===== src/rtl/boot_pkg.sv =====
// Shared constants, ALU function table and FSM state type for the instruction-memory boot loader.
package boot_pkg;

  localparam logic [6:0]  OPC_OPIMM = 7'h13;
  localparam logic [6:0]  OPC_OP    = 7'h33;
  localparam logic [31:0] JAL_SELF  = 32'h0000_006F;

  // Word index width: covers up to N_OPS+2 = 6 words plus the verify compare tail.
  localparam int unsigned IdxW = 3;

  typedef enum logic [2:0] {
    StIdle,
    StLoad,
    StVerify,
    StDone,
    StFail
  } boot_state_e;

  typedef struct packed {
    logic [6:0] funct7;
    logic [2:0] funct3;
  } alu_fn_t;

  function automatic alu_fn_t alu_fn(input logic [2:0] op);
    alu_fn_t fn;
    unique case (op)
      3'b000: fn = '{funct7: 7'h00, funct3: 3'd0};
      3'b001: fn = '{funct7: 7'h20, funct3: 3'd0};
      3'b010: fn = '{funct7: 7'h00, funct3: 3'd7};
      3'b011: fn = '{funct7: 7'h00, funct3: 3'd6};
      3'b100: fn = '{funct7: 7'h00, funct3: 3'd4};
      3'b101: fn = '{funct7: 7'h00, funct3: 3'd1};
      3'b110: fn = '{funct7: 7'h00, funct3: 3'd5};
      3'b111: fn = '{funct7: 7'h00, funct3: 3'd2};
      default: fn = '{funct7: 7'h00, funct3: 3'd0};
    endcase
    return fn;
  endfunction

endpackage


===== src/rtl/rv_instr_encoder.sv =====
// Combinational generator of the boot program word at a given index:
// N_OPS addi loads, one R-type ALU op, then a jal-to-self.
module rv_instr_encoder
  import boot_pkg::*;
#(
  parameter int unsigned N_OPS = 2,
  parameter int unsigned OP_W  = 8
) (
  input  logic [IdxW-1:0]       idx_i,
  input  logic [N_OPS*OP_W-1:0] ops_i,
  input  logic [2:0]            alu_op_i,
  output logic [31:0]           instr_o
);

  alu_fn_t     fn;
  logic [11:0] imm;
  logic [4:0]  rd;
  logic [4:0]  rs2;

  assign fn  = alu_fn(alu_op_i);
  assign rd  = {2'b00, idx_i} + 5'd1;
  assign rs2 = (N_OPS == 1) ? 5'd1 : 5'd2;

  always_comb begin
    imm = '0;
    for (int k = 0; k < N_OPS; k++) begin
      if (32'(idx_i) == k) imm[OP_W-1:0] = ops_i[k*OP_W +: OP_W];
    end
  end

  always_comb begin
    if (32'(idx_i) < N_OPS) begin
      instr_o = {imm, 5'd0, 3'b000, rd, OPC_OPIMM};
    end else if (32'(idx_i) == N_OPS) begin
      instr_o = {fn.funct7, rs2, 5'd1, fn.funct3, rd, OPC_OP};
    end else begin
      instr_o = JAL_SELF;
    end
  end

endmodule


===== src/rtl/imem_boot_loader.sv =====
// Writes a generated RV32I boot program into imem over a valid/ready port, then releases the CPU.
// Define IMEM_READBACK_VERIFY_EN to read back and compare each pass, with bounded reloads.
module imem_boot_loader
  import boot_pkg::*;
#(
  parameter int unsigned N_OPS      = 2,
  parameter int unsigned OP_W       = 8,
  parameter logic [31:0] BASE_ADDR  = 32'h0,
  parameter bit          AUTO_START = 1'b1,
  parameter int unsigned MAX_RETRY  = 2
) (
  input  logic                  clk_i,
  input  logic                  rst_i,
  input  logic                  start_i,
  input  logic [N_OPS*OP_W-1:0] ops_i,
  input  logic [2:0]            alu_op_i,
  input  logic                  imem_ready_i,
  output logic                  imem_we_o,
  output logic [31:0]           imem_addr_o,
  output logic [31:0]           imem_wdata_o,
  output logic                  busy_o,
  output logic                  done_o,
  output logic                  cpu_hold_o,
  output logic [31:0]           imem_raddr_o,
  input  logic [31:0]           imem_rdata_i,
  output logic                  verify_err_o
);

  localparam logic [IdxW-1:0] LastIdx = IdxW'(N_OPS + 1);

  boot_state_e           state_q, state_d;
  logic [IdxW-1:0]       idx_q, idx_d;
  logic [N_OPS*OP_W-1:0] ops_q, ops_d;
  logic [2:0]            alu_q, alu_d;
  logic                  auto_q, auto_d;
  logic [IdxW-1:0]       enc_idx;
  logic [31:0]           enc_word;
  logic [31:0]           idx_offset;
  logic                  accept;

  rv_instr_encoder #(
    .N_OPS (N_OPS),
    .OP_W  (OP_W)
  ) u_enc (
    .idx_i    (enc_idx),
    .ops_i    (ops_q),
    .alu_op_i (alu_q),
    .instr_o  (enc_word)
  );

  assign accept = (start_i && (state_q == StIdle || state_q == StDone)) ||
                  (state_q == StIdle && auto_q);
  assign idx_offset = {{(32 - IdxW - 2){1'b0}}, idx_q, 2'b00};

`ifdef IMEM_READBACK_VERIFY_EN
  localparam logic [IdxW-1:0] VerEnd = IdxW'(N_OPS + 2);

  logic [7:0] retry_q, retry_d;
  logic       mm_q, mm_d;
  logic       cur_mm;

  // Read data lags the read address by one cycle, so compare against the previous index.
  assign enc_idx = (state_q == StVerify) ? idx_q - IdxW'(1) : idx_q;
  assign cur_mm  = (idx_q != '0) && (imem_rdata_i != enc_word);
  assign imem_raddr_o = BASE_ADDR + idx_offset;
  assign verify_err_o = (state_q == StFail);
`else
  logic unused_readback;

  assign enc_idx = idx_q;
  assign unused_readback = ^{imem_rdata_i, 32'(MAX_RETRY)};
  assign imem_raddr_o = BASE_ADDR;
  assign verify_err_o = 1'b0;
`endif

  always_ff @(posedge clk_i) begin
    if (rst_i) begin
      state_q <= StIdle;
      idx_q   <= '0;
      ops_q   <= '0;
      alu_q   <= '0;
      auto_q  <= AUTO_START;
`ifdef IMEM_READBACK_VERIFY_EN
      retry_q <= '0;
      mm_q    <= 1'b0;
`endif
    end else begin
      state_q <= state_d;
      idx_q   <= idx_d;
      ops_q   <= ops_d;
      alu_q   <= alu_d;
      auto_q  <= auto_d;
`ifdef IMEM_READBACK_VERIFY_EN
      retry_q <= retry_d;
      mm_q    <= mm_d;
`endif
    end
  end

  always_comb begin
    state_d = state_q;
    idx_d   = idx_q;
    ops_d   = ops_q;
    alu_d   = alu_q;
    auto_d  = auto_q;
`ifdef IMEM_READBACK_VERIFY_EN
    retry_d = retry_q;
    mm_d    = mm_q;
`endif
    if (accept) begin
      state_d = StLoad;
      idx_d   = '0;
      ops_d   = ops_i;
      alu_d   = alu_op_i;
      auto_d  = 1'b0;
`ifdef IMEM_READBACK_VERIFY_EN
      retry_d = '0;
`endif
    end else begin
      unique case (state_q)
        StLoad: begin
          if (imem_ready_i) begin
            if (idx_q == LastIdx) begin
              idx_d = '0;
`ifdef IMEM_READBACK_VERIFY_EN
              state_d = StVerify;
              mm_d    = 1'b0;
`else
              state_d = StDone;
`endif
            end else begin
              idx_d = idx_q + IdxW'(1);
            end
          end
        end
`ifdef IMEM_READBACK_VERIFY_EN
        StVerify: begin
          if (idx_q == VerEnd) begin
            idx_d = '0;
            if (mm_q || cur_mm) begin
              if (32'(retry_q) < MAX_RETRY) begin
                retry_d = retry_q + 8'd1;
                state_d = StLoad;
              end else begin
                state_d = StFail;
              end
            end else begin
              state_d = StDone;
            end
          end else begin
            idx_d = idx_q + IdxW'(1);
            mm_d  = mm_q || cur_mm;
          end
        end
`endif
        default: ;
      endcase
    end
  end

  assign imem_we_o    = (state_q == StLoad);
  assign imem_addr_o  = BASE_ADDR + idx_offset;
  assign imem_wdata_o = imem_we_o ? enc_word : 32'h0;
  assign busy_o       = (state_q == StLoad) || (state_q == StVerify);
  assign done_o       = (state_q == StDone);
  assign cpu_hold_o   = ~done_o;

endmodule


===== config.mk =====
export PLATFORM = asap7
export DESIGN_NAME = imem_boot_loader
export DESIGN_NICKNAME = d
export VERILOG_FILES = /design/src/rtl/boot_pkg.sv /design/src/rtl/rv_instr_encoder.sv /design/src/rtl/imem_boot_loader.sv
export SDC_FILE = /design/constraint.sdc
export NUM_CORES = 1
export LEC_CHECK = 0
export BUFFER_PORTS_ARGS = -buffer_cell BUFx4_ASAP7_75t_R
export CORE_UTILIZATION = 45
export CORNER = BC
export DETAILED_ROUTE_END_ITERATION = 8
export GPL_TIMING_DRIVEN = 0
export PLACE_DENSITY_LB_ADDON = 0.05
export REMOVE_ABC_BUFFERS = 1
export SLEW_MARGIN = 10
export SYNTH_ARGS = -nofsm -noshare
export SYNTH_HDL_FRONTEND = slang
export SYNTH_SLANG_ARGS = --single-unit
export TNS_END_PERCENT = 5

===== constraint.sdc =====
# times in ps, capacitances in fF
create_clock -name clk_i -period 310 [get_ports clk_i]
set_input_delay 15.5 -clock clk_i [delete_from_list [all_inputs] [get_ports clk_i]]
set_output_delay 15.5 -clock clk_i [all_outputs]
set_load 3 [all_outputs]

## Word-level counts from Yosys, hierarchy flattened

Memory sizes are Yosys's and may differ from the RTL's. A register that Yosys moved wholly into a read port is not among the register bits.
Index checks and enable logic that the tools add are counted.
W data, S select, Z words.

| word-level totals | value |
|---|---|
| word-level logic and storage cells | 43 |
| output and inout bits | 101 |
| memory bits (read-only) | 32 |
| flip-flop bits (word level) | 25 |
| memories | 1 |

Memories:

| name | words | bits a word | read ports | clocked after memory_dff | write ports | RTL line | RTL |
|---|---|---|---|---|---|---|---|
| (name not given) | 8 | 4 | 1 | 1 | 0 | boot_pkg.sv:26 | `unique case (op)` |

| cells by class | value |
|---|---|
| $add $sub $neg | 2 |
| reduce and logical (&&, ||, !) cells | 14 |
| equal/unequal tests | 6 |
| bitwise operators | 1 |
| muxes and demuxes | 12 |
| magnitude comparators | 1 |

Operators with widths:

| kind | count |
|---|---|
| $mux W32 | 3 |
| $mux W8 | 2 |
| $mux W3 | 3 |
| $eq A3 B2 Y1 const B | 2 |
| $logic_not A3 Y1 | 2 |
| $reduce_and A3 Y1 | 2 |
| $reduce_bool A2 Y1 | 3 |
| $add A3 B1 Y4 const B | 1 |
| $eq A2 B2 Y1 const B | 2 |
| $mux W1 | 4 |
| $add A3 B1 Y3 const B | 1 |
| $eq A3 B1 Y1 const B | 1 |
| $logic_or A1 B1 Y1 | 3 |
| $lt A3 B2 Y1 const B | 1 |
| $eq A2 B1 Y1 const B | 1 |
| $logic_and A1 B1 Y1 | 2 |
| $reduce_and A2 Y1 | 1 |
| $reduce_or A2 Y1 | 1 |
| $not A1 Y1 | 1 |

## Longest topological paths before layout

Gate-level depths: netlist (run 1).

| depth | value |
|---|---|
| depth after elaboration | 6 |
| mapped depth | 7 |
| depth with buffers taken out | 6 |

## Hierarchy

Synthesis (run 1) repeated with hierarchy kept, for this count alone.

| unflattened totals | value |
|---|---|
| cell total of the unflattened synthesis | 281 |
| area, all modules | 28.271 um^2 |

Modules (own cells, without submodules):

| module | area an instance (um^2) | cells an instance | times used |
|---|---|---|---|
| imem_boot_loader | 23.007 | 218 | 1 |
| rv_instr_encoder | 5.263 | 63 | 1 |

## Worst setup path after synthesis (run 1)

Ideal clock, no wire load.

| path | value |
|---|---|
| path type | register to register |
| start | register state_q[0] |
| end | register u_enc.fn[2] (netlist name) |
| cell stages (with the launch flop) | 8 |
| clock period less this slack | 186.4 ps |
| buffers on the path | 1 |
| setup slack | 123.6 ps |
| data required time | 295.0 ps |
| data arrival time | 171.4 ps |
| library setup time | 15.0 ps |
| path through | DFFHQNx1 -> XNOR2x1 -> AND2x4 -> OR3x1 -> OA211x2 -> BUFx6f -> NAND2x2 -> OA21x2 |

| between the ends | value |
|---|---|
| cells in the longest elaborated chain, start to end | 6 |

RTL lines:

| item | RTL line | RTL |
|---|---|---|
| start: declaration | imem_boot_loader.sv:31 | `boot_state_e state_q, state_d;` |
| start signal: assignment | imem_boot_loader.sv:78 | `state_q <= StIdle;` |
| start signal: assignment | imem_boot_loader.sv:88 | `state_q <= state_d;` |
| $eq A2 B2 Y1 or $logic_not A3 Y1 (tied branches) | imem_boot_loader.sv:51, imem_boot_loader.sv:52 |  |
| $logic_or A1 B1 Y1 | imem_boot_loader.sv:51 | `assign accept = (start_i && (state_q == StIdle \|\| state_q == StDone)) \|\|` |
| $logic_and A1 B1 Y1 | imem_boot_loader.sv:51 |  |
| $logic_or A1 B1 Y1 * | imem_boot_loader.sv:51 |  |
| $mux W3 (no source line) * (2 in series) | -- |  |

Every way passes the cells marked *; elsewhere a longest branch is shown, timed or not.
A chain may end at the register's enable or synchronous reset.

## Worst setup path in the final report (run 1)

| path | value |
|---|---|
| start | register state_q[1] |
| end | register u_enc.fn[2] (netlist name) |

| between the ends | value |
|---|---|
| cells in the longest elaborated chain, start to end | 6 |

RTL lines:

| item | RTL line |
|---|---|
| $eq A2 B2 Y1 or $logic_not A3 Y1 (tied branches) | imem_boot_loader.sv:51, imem_boot_loader.sv:52 |
| $logic_or A1 B1 Y1 | imem_boot_loader.sv:51 |
| $logic_and A1 B1 Y1 | imem_boot_loader.sv:51 |
| $logic_or A1 B1 Y1 * | imem_boot_loader.sv:51 |
| $mux W3 (no source line) * (2 in series) | -- |

Marks and branches as above.

==> results.toml, run 1 <==
[logic_synthesis]
syn_inst = 236
ys_ff_latch = 29
yosysTopAreaCellShare_pct = 32.8
synth.distinct_cells = 27
avgSynthCellArea_um2 = 0.109
synth_top_cells_by_area = "DFFHQNx1 (33%), BUFx2 (23%), OA211x2 (12%), NAND2x1 (5.8%), INVx1 (4.1%)"
seq_area_frac_synth_pct = 32.8
yosysWarningCount = 1
syn_area_um2 = 25.8
synth_top_area_cell = "DFFHQNx1"

[worst_hold_path]
hp-class = "input pin to flip-flop"

[drt]
num_vias = 1712
wl_per_cell_um = 1.47
drcViolationCount = 0
viasPerCell = 5.14
drt_first_pass_iters = 4
drt_first_iter_violations = 45
ant_nets = 0
routed_wl_um = 491

[cells_and_area]
fillers = 309
drive_above_1_share_pct = 36.2
syn2layout_area_growth_pct = 15.8
antenna_cells = 0
nets = 333
fin_area_um2 = 29.9
final_util_pct = 54.6

[timing]
min_period_over_period_pct = 93.3
fin_tns_setup_ps = 0
max_freq_mhz = 3460
period_minus_slack_ps = 289
tightest_slew_ps = 171
final-setup-viol-count = 0
finalHoldViolCount = 0
maxSlewHeadroom_pct = 46.7
rsz0062_at_grt = "false"
skew_ps = 2.90
finalMaxSlewViolations = 0

[power]
max-vdd-ir-drop_v = 0.00250
power_density_mw_per_mm2 = 13300
leakage_nw = 17.1

[critical_path]
critPathLaunchType = "flip-flop"
critPathCaptureType = "flip-flop"
path_class = "flip-flop to flip-flop"
cp.required_ps = 341
cp_max_fo = 31
arrival_ps = 321

[placed_design]
place_congestion = 0.512
dpl_cell_area_um2 = 28.9
place_hpwl_um = 385
numPortBuffers = 51

[clock_network]
cts_num_sinks = 29
postCtsSetupBuffers = 0
clock_path_buffers = 2
cts_buffers = 5
cts_tree = "built"
insertion_delay_ps = 36
path_clk_slew_ps = 21
h-tree-depth = 2
cts-root-buf = "BUFx2"

[floorplanning]
num_rows = 27
start_util_pct = 47.1
dieArea_um2 = 91.6
coreArea_um2 = 54.7
die_w_um = 9.57
pin_count = 156
die_y_um = 9.57

[global_routing]
globalRouteOverflowTotal = 0
grt_util_all_layers_pct = 6.72
grt_pass1_wl_um = 777
first_global_vias = 1771
grt_max_degree = 32

[status]
outcome = "finished clean"

[job]
drv_cap = 0
==> worst max-delay path: stages, from the launching register on <==
cell and delay, ps:
DFFHQNx1 54, AND3x1 50, NOR2x1 87, OA211x2 59
NAND2x2 14, OA21x2 17
==> routing by layer <==
layer / vias to the layer above / GRT usage (%) / routed length, µm
M7: - / 0 / 0
M6: 0 / 0 / 0
M5: 0 / 3.07 / 36
M4: 43 / 6.29 / 104
M3: 154 / 11.2 / 177
M2: 824 / 13.0 / 172
M1: 691 / - / -
==> metrics by stage <==
step	power [mW]	setup slack, ps	hold WS, ps	instances
after floorplan	0.262	48.2	10.2	218
after global placement	0.292	12.1	29.9	323
after detailed placement	0.292	13.7	30.3	323
after CTS	0.397	18.1	0.139	332
after global routing	0.408	5.94	0.382	333
final	0.396	20.9	2.36	333
==> what timing repair did <==
item / 4_1_cts / 5_1_grt
hold buffers: 1 / 1
hold endpoints to repair: 2 / 1
gates resized for setup: 0 / 0
==> power breakdown <==
group / switching, mW / internal [mW] / total [mW]
combinational: 0.0650 / 0.0527 / 0.118
clock: 0.0497 / 0.0587 / 0.108
sequential: 0.00938 / 0.161 / 0.170
total: 0.124 / 0.272 / 0.396
==> placed cells by master (no fill, tap or decap), types with 2 or more instances in the layout <==
cell	Yosys	layout
TIELOx1	1	72
BUFx4	0	51
DFFHQNx1	29	29
OA211x2	26	26
INVx1	24	24
NAND2x1	17	17
OR3x1	12	12
NOR2x1	8	8
BUFx2	83	7
AND3x1	5	5
AO21x1	4	4
OA21x2	4	4
OR2x2	2	2
AND4x1	2	2
INVx2	2	2
AOI21x1	2	2
BUFx4f	1	2
==> cell type report <==
type	count	area [µm²]	share of cell area [%]
Clock buffer	8	0.831	2.78
Timing Repair Buffer	53	5.35	17.9
Sequential cell	29	8.46	28.3
Inverter	26	1.17	3.90
Tap cell	54	1.57	5.27
Tie cell	72	3.15	10.5
Multi-Input combinational cell	91	9.35	31.3
==> kinds of logic (layout without fill, tap and decap cells) <==
| logic type | after synthesis | in the layout | share of synthesized area (%) |
|---|---|---|---|
| xor+xnor | 2 | 2 | 1.30 |
| flops | 29 | 29 | 32.8 |
| other cells | 1 | 72 | 0.170 |
| compound gates | 38 | 38 | 17.0 |
| buf+inv | 115 | 87 | 30.8 |
| simple gates | 51 | 51 | 18.0 |
==> final timing paths <==
path	startpoint	endpoint	slack [ps]	cells past startpoint
setup / recovery	state_q[1]	u_enc.fn[2]	21	5
hold reg to reg	auto_q	auto_q	46	2
hold / removal	ops_i[0]	ops_q[0]	2	2
setup reg to reg	state_q[1]	u_enc.fn[2]	21	5
==> Yosys cell counts (all sizes together) <==
cell / number
BUF: 89
DFFHQN: 29
INV: 26
OA211: 26
NAND2: 18
OR3: 12
NOR2: 8
AND3: 6
AO21: 4
OA21: 4
AND2: 2
AND4: 2
AOI21: 2
OR2: 2
AO211: 1
OAI21: 1
OR4: 1
TIELO: 1
XNOR2: 1
XOR2: 1
==> registers in the layout, indices dropped and copies added (netlist names) <==
signal,flops
alu_q,3
auto_q,1
enc_idx,3
ops_q,16
state_q,2
u_enc.fn,4
(Power assumes the default switching activity.)
==> run 2, diff against run 1 <==
--- a/config.mk
+++ b/config.mk
@@ -6,10 +6,11 @@
 export NUM_CORES = 1
 export LEC_CHECK = 0
 export BUFFER_PORTS_ARGS = -buffer_cell BUFx4_ASAP7_75t_R
-export CORE_UTILIZATION = 45
+export CORE_UTILIZATION = 42
 export CORNER = BC
 export DETAILED_ROUTE_END_ITERATION = 8
 export GPL_TIMING_DRIVEN = 0
+export MAX_ROUTING_LAYER = M5
 export PLACE_DENSITY_LB_ADDON = 0.05
 export REMOVE_ABC_BUFFERS = 1
 export SLEW_MARGIN = 10
==> constraint.sdc (replaced) <==
# times in ps, capacitances in fF
create_clock -name clk_i -period 270 [get_ports clk_i]
set_input_delay 13.5 -clock clk_i [delete_from_list [all_inputs] [get_ports clk_i]]
set_output_delay 13.5 -clock clk_i [all_outputs]
set_load 3 [all_outputs]
==> results.toml, run 2 (synthesis gave the netlist of run 1 again) <==
[critical_path]
cp_max_fo = 31
path_cells = "AND3x1 > NOR2x2 > OA211x2 > NAND2x2 > OA21x2"
path_class = "flip-flop to flip-flop"
cp.required_ps = 300
critPathCaptureType = "flip-flop"
critPathLaunchType = "flip-flop"
arrival_ps = 285
critPathMaxStageDelay_ps = 57
slowest_stage = "NOR2x2"

[clock_network]
clock_path_buffers = 2
insertion_delay_ps = 36
cts_buffers = 5
cts-root-buf = "BUFx2"
cts_tree = "built"
postCtsSetupBuffers = 0
h-tree-depth = 2
path_clk_slew_ps = 20
cts_num_sinks = 29

[floorplanning]
die_y_um = 9.84
num_rows = 28
coreArea_um2 = 58.8
die_w_um = 9.84
pin_count = 156
start_util_pct = 43.9
dieArea_um2 = 96.7

[cells_and_area]
mostFrequentLayoutCell = "TIELOx1"
top_register = "ops_q"
layout_common_cells = "TIELOx1 (72), BUFx4 (51), DFFHQNx1 (29), OA211x2 (26)"
largest_reg_flops = 16
nets = 349
syn2layout_area_growth_pct = 19.7
drive_above_1_share_pct = 39.8
fillers = 335
antenna_cells = 0

[placed_design]
place_ws_ps = -27.7
place_congestion = 0.544
numPortBuffers = 51
place_hpwl_um = 391

[job]
drv_cap = 0

[power]
leakage_nw = 17.6
power_density_mw_per_mm2 = 13800
max-vdd-ir-drop_v = 0.00278

[drt]
num_vias = 1783
routed_wl_um = 511
wl_per_cell_um = 1.46
ant_nets = 0
drt_first_iter_violations = 36
drcViolationCount = 0
viasPerCell = 5.09
drt_first_pass_iters = 4

[timing]
skew_ps = 2.66
hold_ws_ps = 7.01
min_period_over_period_pct = 94.7
finalMaxSlewViolations = 0
fin_tns_setup_ps = 0
final-setup-viol-count = 0
tightest_slew_ps = 128
maxSlewHeadroom_pct = 60.0
period_minus_slack_ps = 256
rsz0062_at_grt = "false"
worst_slack_ps = 14.3
finalHoldViolCount = 0
max_freq_mhz = 3910

[global_routing]
grt_util_all_layers_pct = 8.40
first_global_vias = 1704
grt_pass1_wl_um = 805
globalRouteOverflowTotal = 0
grt_max_degree = 32

[worst_hold_path]
hp-class = "input pin to flip-flop"

[status]
outcome = "finished clean"
## run 2: path summary, 6_finish.rpt
check          startpoint          end  slack, ps  cells past startpoint
max            state_q[1]  u_enc.fn[2]         14                      5
min          imem_ready_i   enc_idx[0]          7                      3
max reg2reg    state_q[1]  u_enc.fn[2]         14                      5
min reg2reg        auto_q       auto_q         46                      2
## run 2: per-layer routing
layer	global-route usage (%)	vias to the layer above	part of all wire, %	routed length [µm]
M7	-	-	0	0
M3	11.1	154	40	203
M1	-	722	-	-
M4	3.62	57	14	69
M6	-	0	0	0
M5	3.34	0	7.2	37
M2	13.9	850	39	200
## run 2: worst max-delay path, delay by kind of cell (launching register included)
family,cells,cell delay [ps]
flip-flops,1,53
AND/OR/NAND/NOR,3,126
AO/OA/AOI/OAI,2,65
## run 2: final cells by class
class                   instances  area, µm²  area share (%)
multi-input cells              91       9.40            30.5
tie cells                      72       3.15            10.2
inverters                      26       1.17            3.78
well taps                      56       1.63            5.29
flip-flops and latches         29       8.46            27.4
clock buffers                   7      0.554            1.79
repair buffers                 69       6.52            21.1
## run 2: what timing repair did
action / 4_1_cts / 5_1_grt
hold buffers: 2 / 16
endpoints found under the setup margin: 4 / 0
endpoints found under the hold margin: 2 / 16
gates resized for setup: 1 / 0
## run 2: metrics by stage
step | utilization, % | power [mW] | instance area, µm² | cells
global placement | 49.3 | 0.335 | 29.0 | 325
floorplan | - | 0.301 | 22.1 | 218
finish | 52.5 | 0.427 | 30.9 | 350
global route | 52.5 | 0.442 | 30.9 | 350
detailed placement | 49.3 | 0.335 | 29.0 | 325
CTS | 50.5 | 0.423 | 29.7 | 334
## run 2: power breakdown
group | internal (mW) | switching [mW]
logic | 0.0637 | 0.0766
clock network | 0.0385 | 0.0524
registers | 0.185 | 0.0106
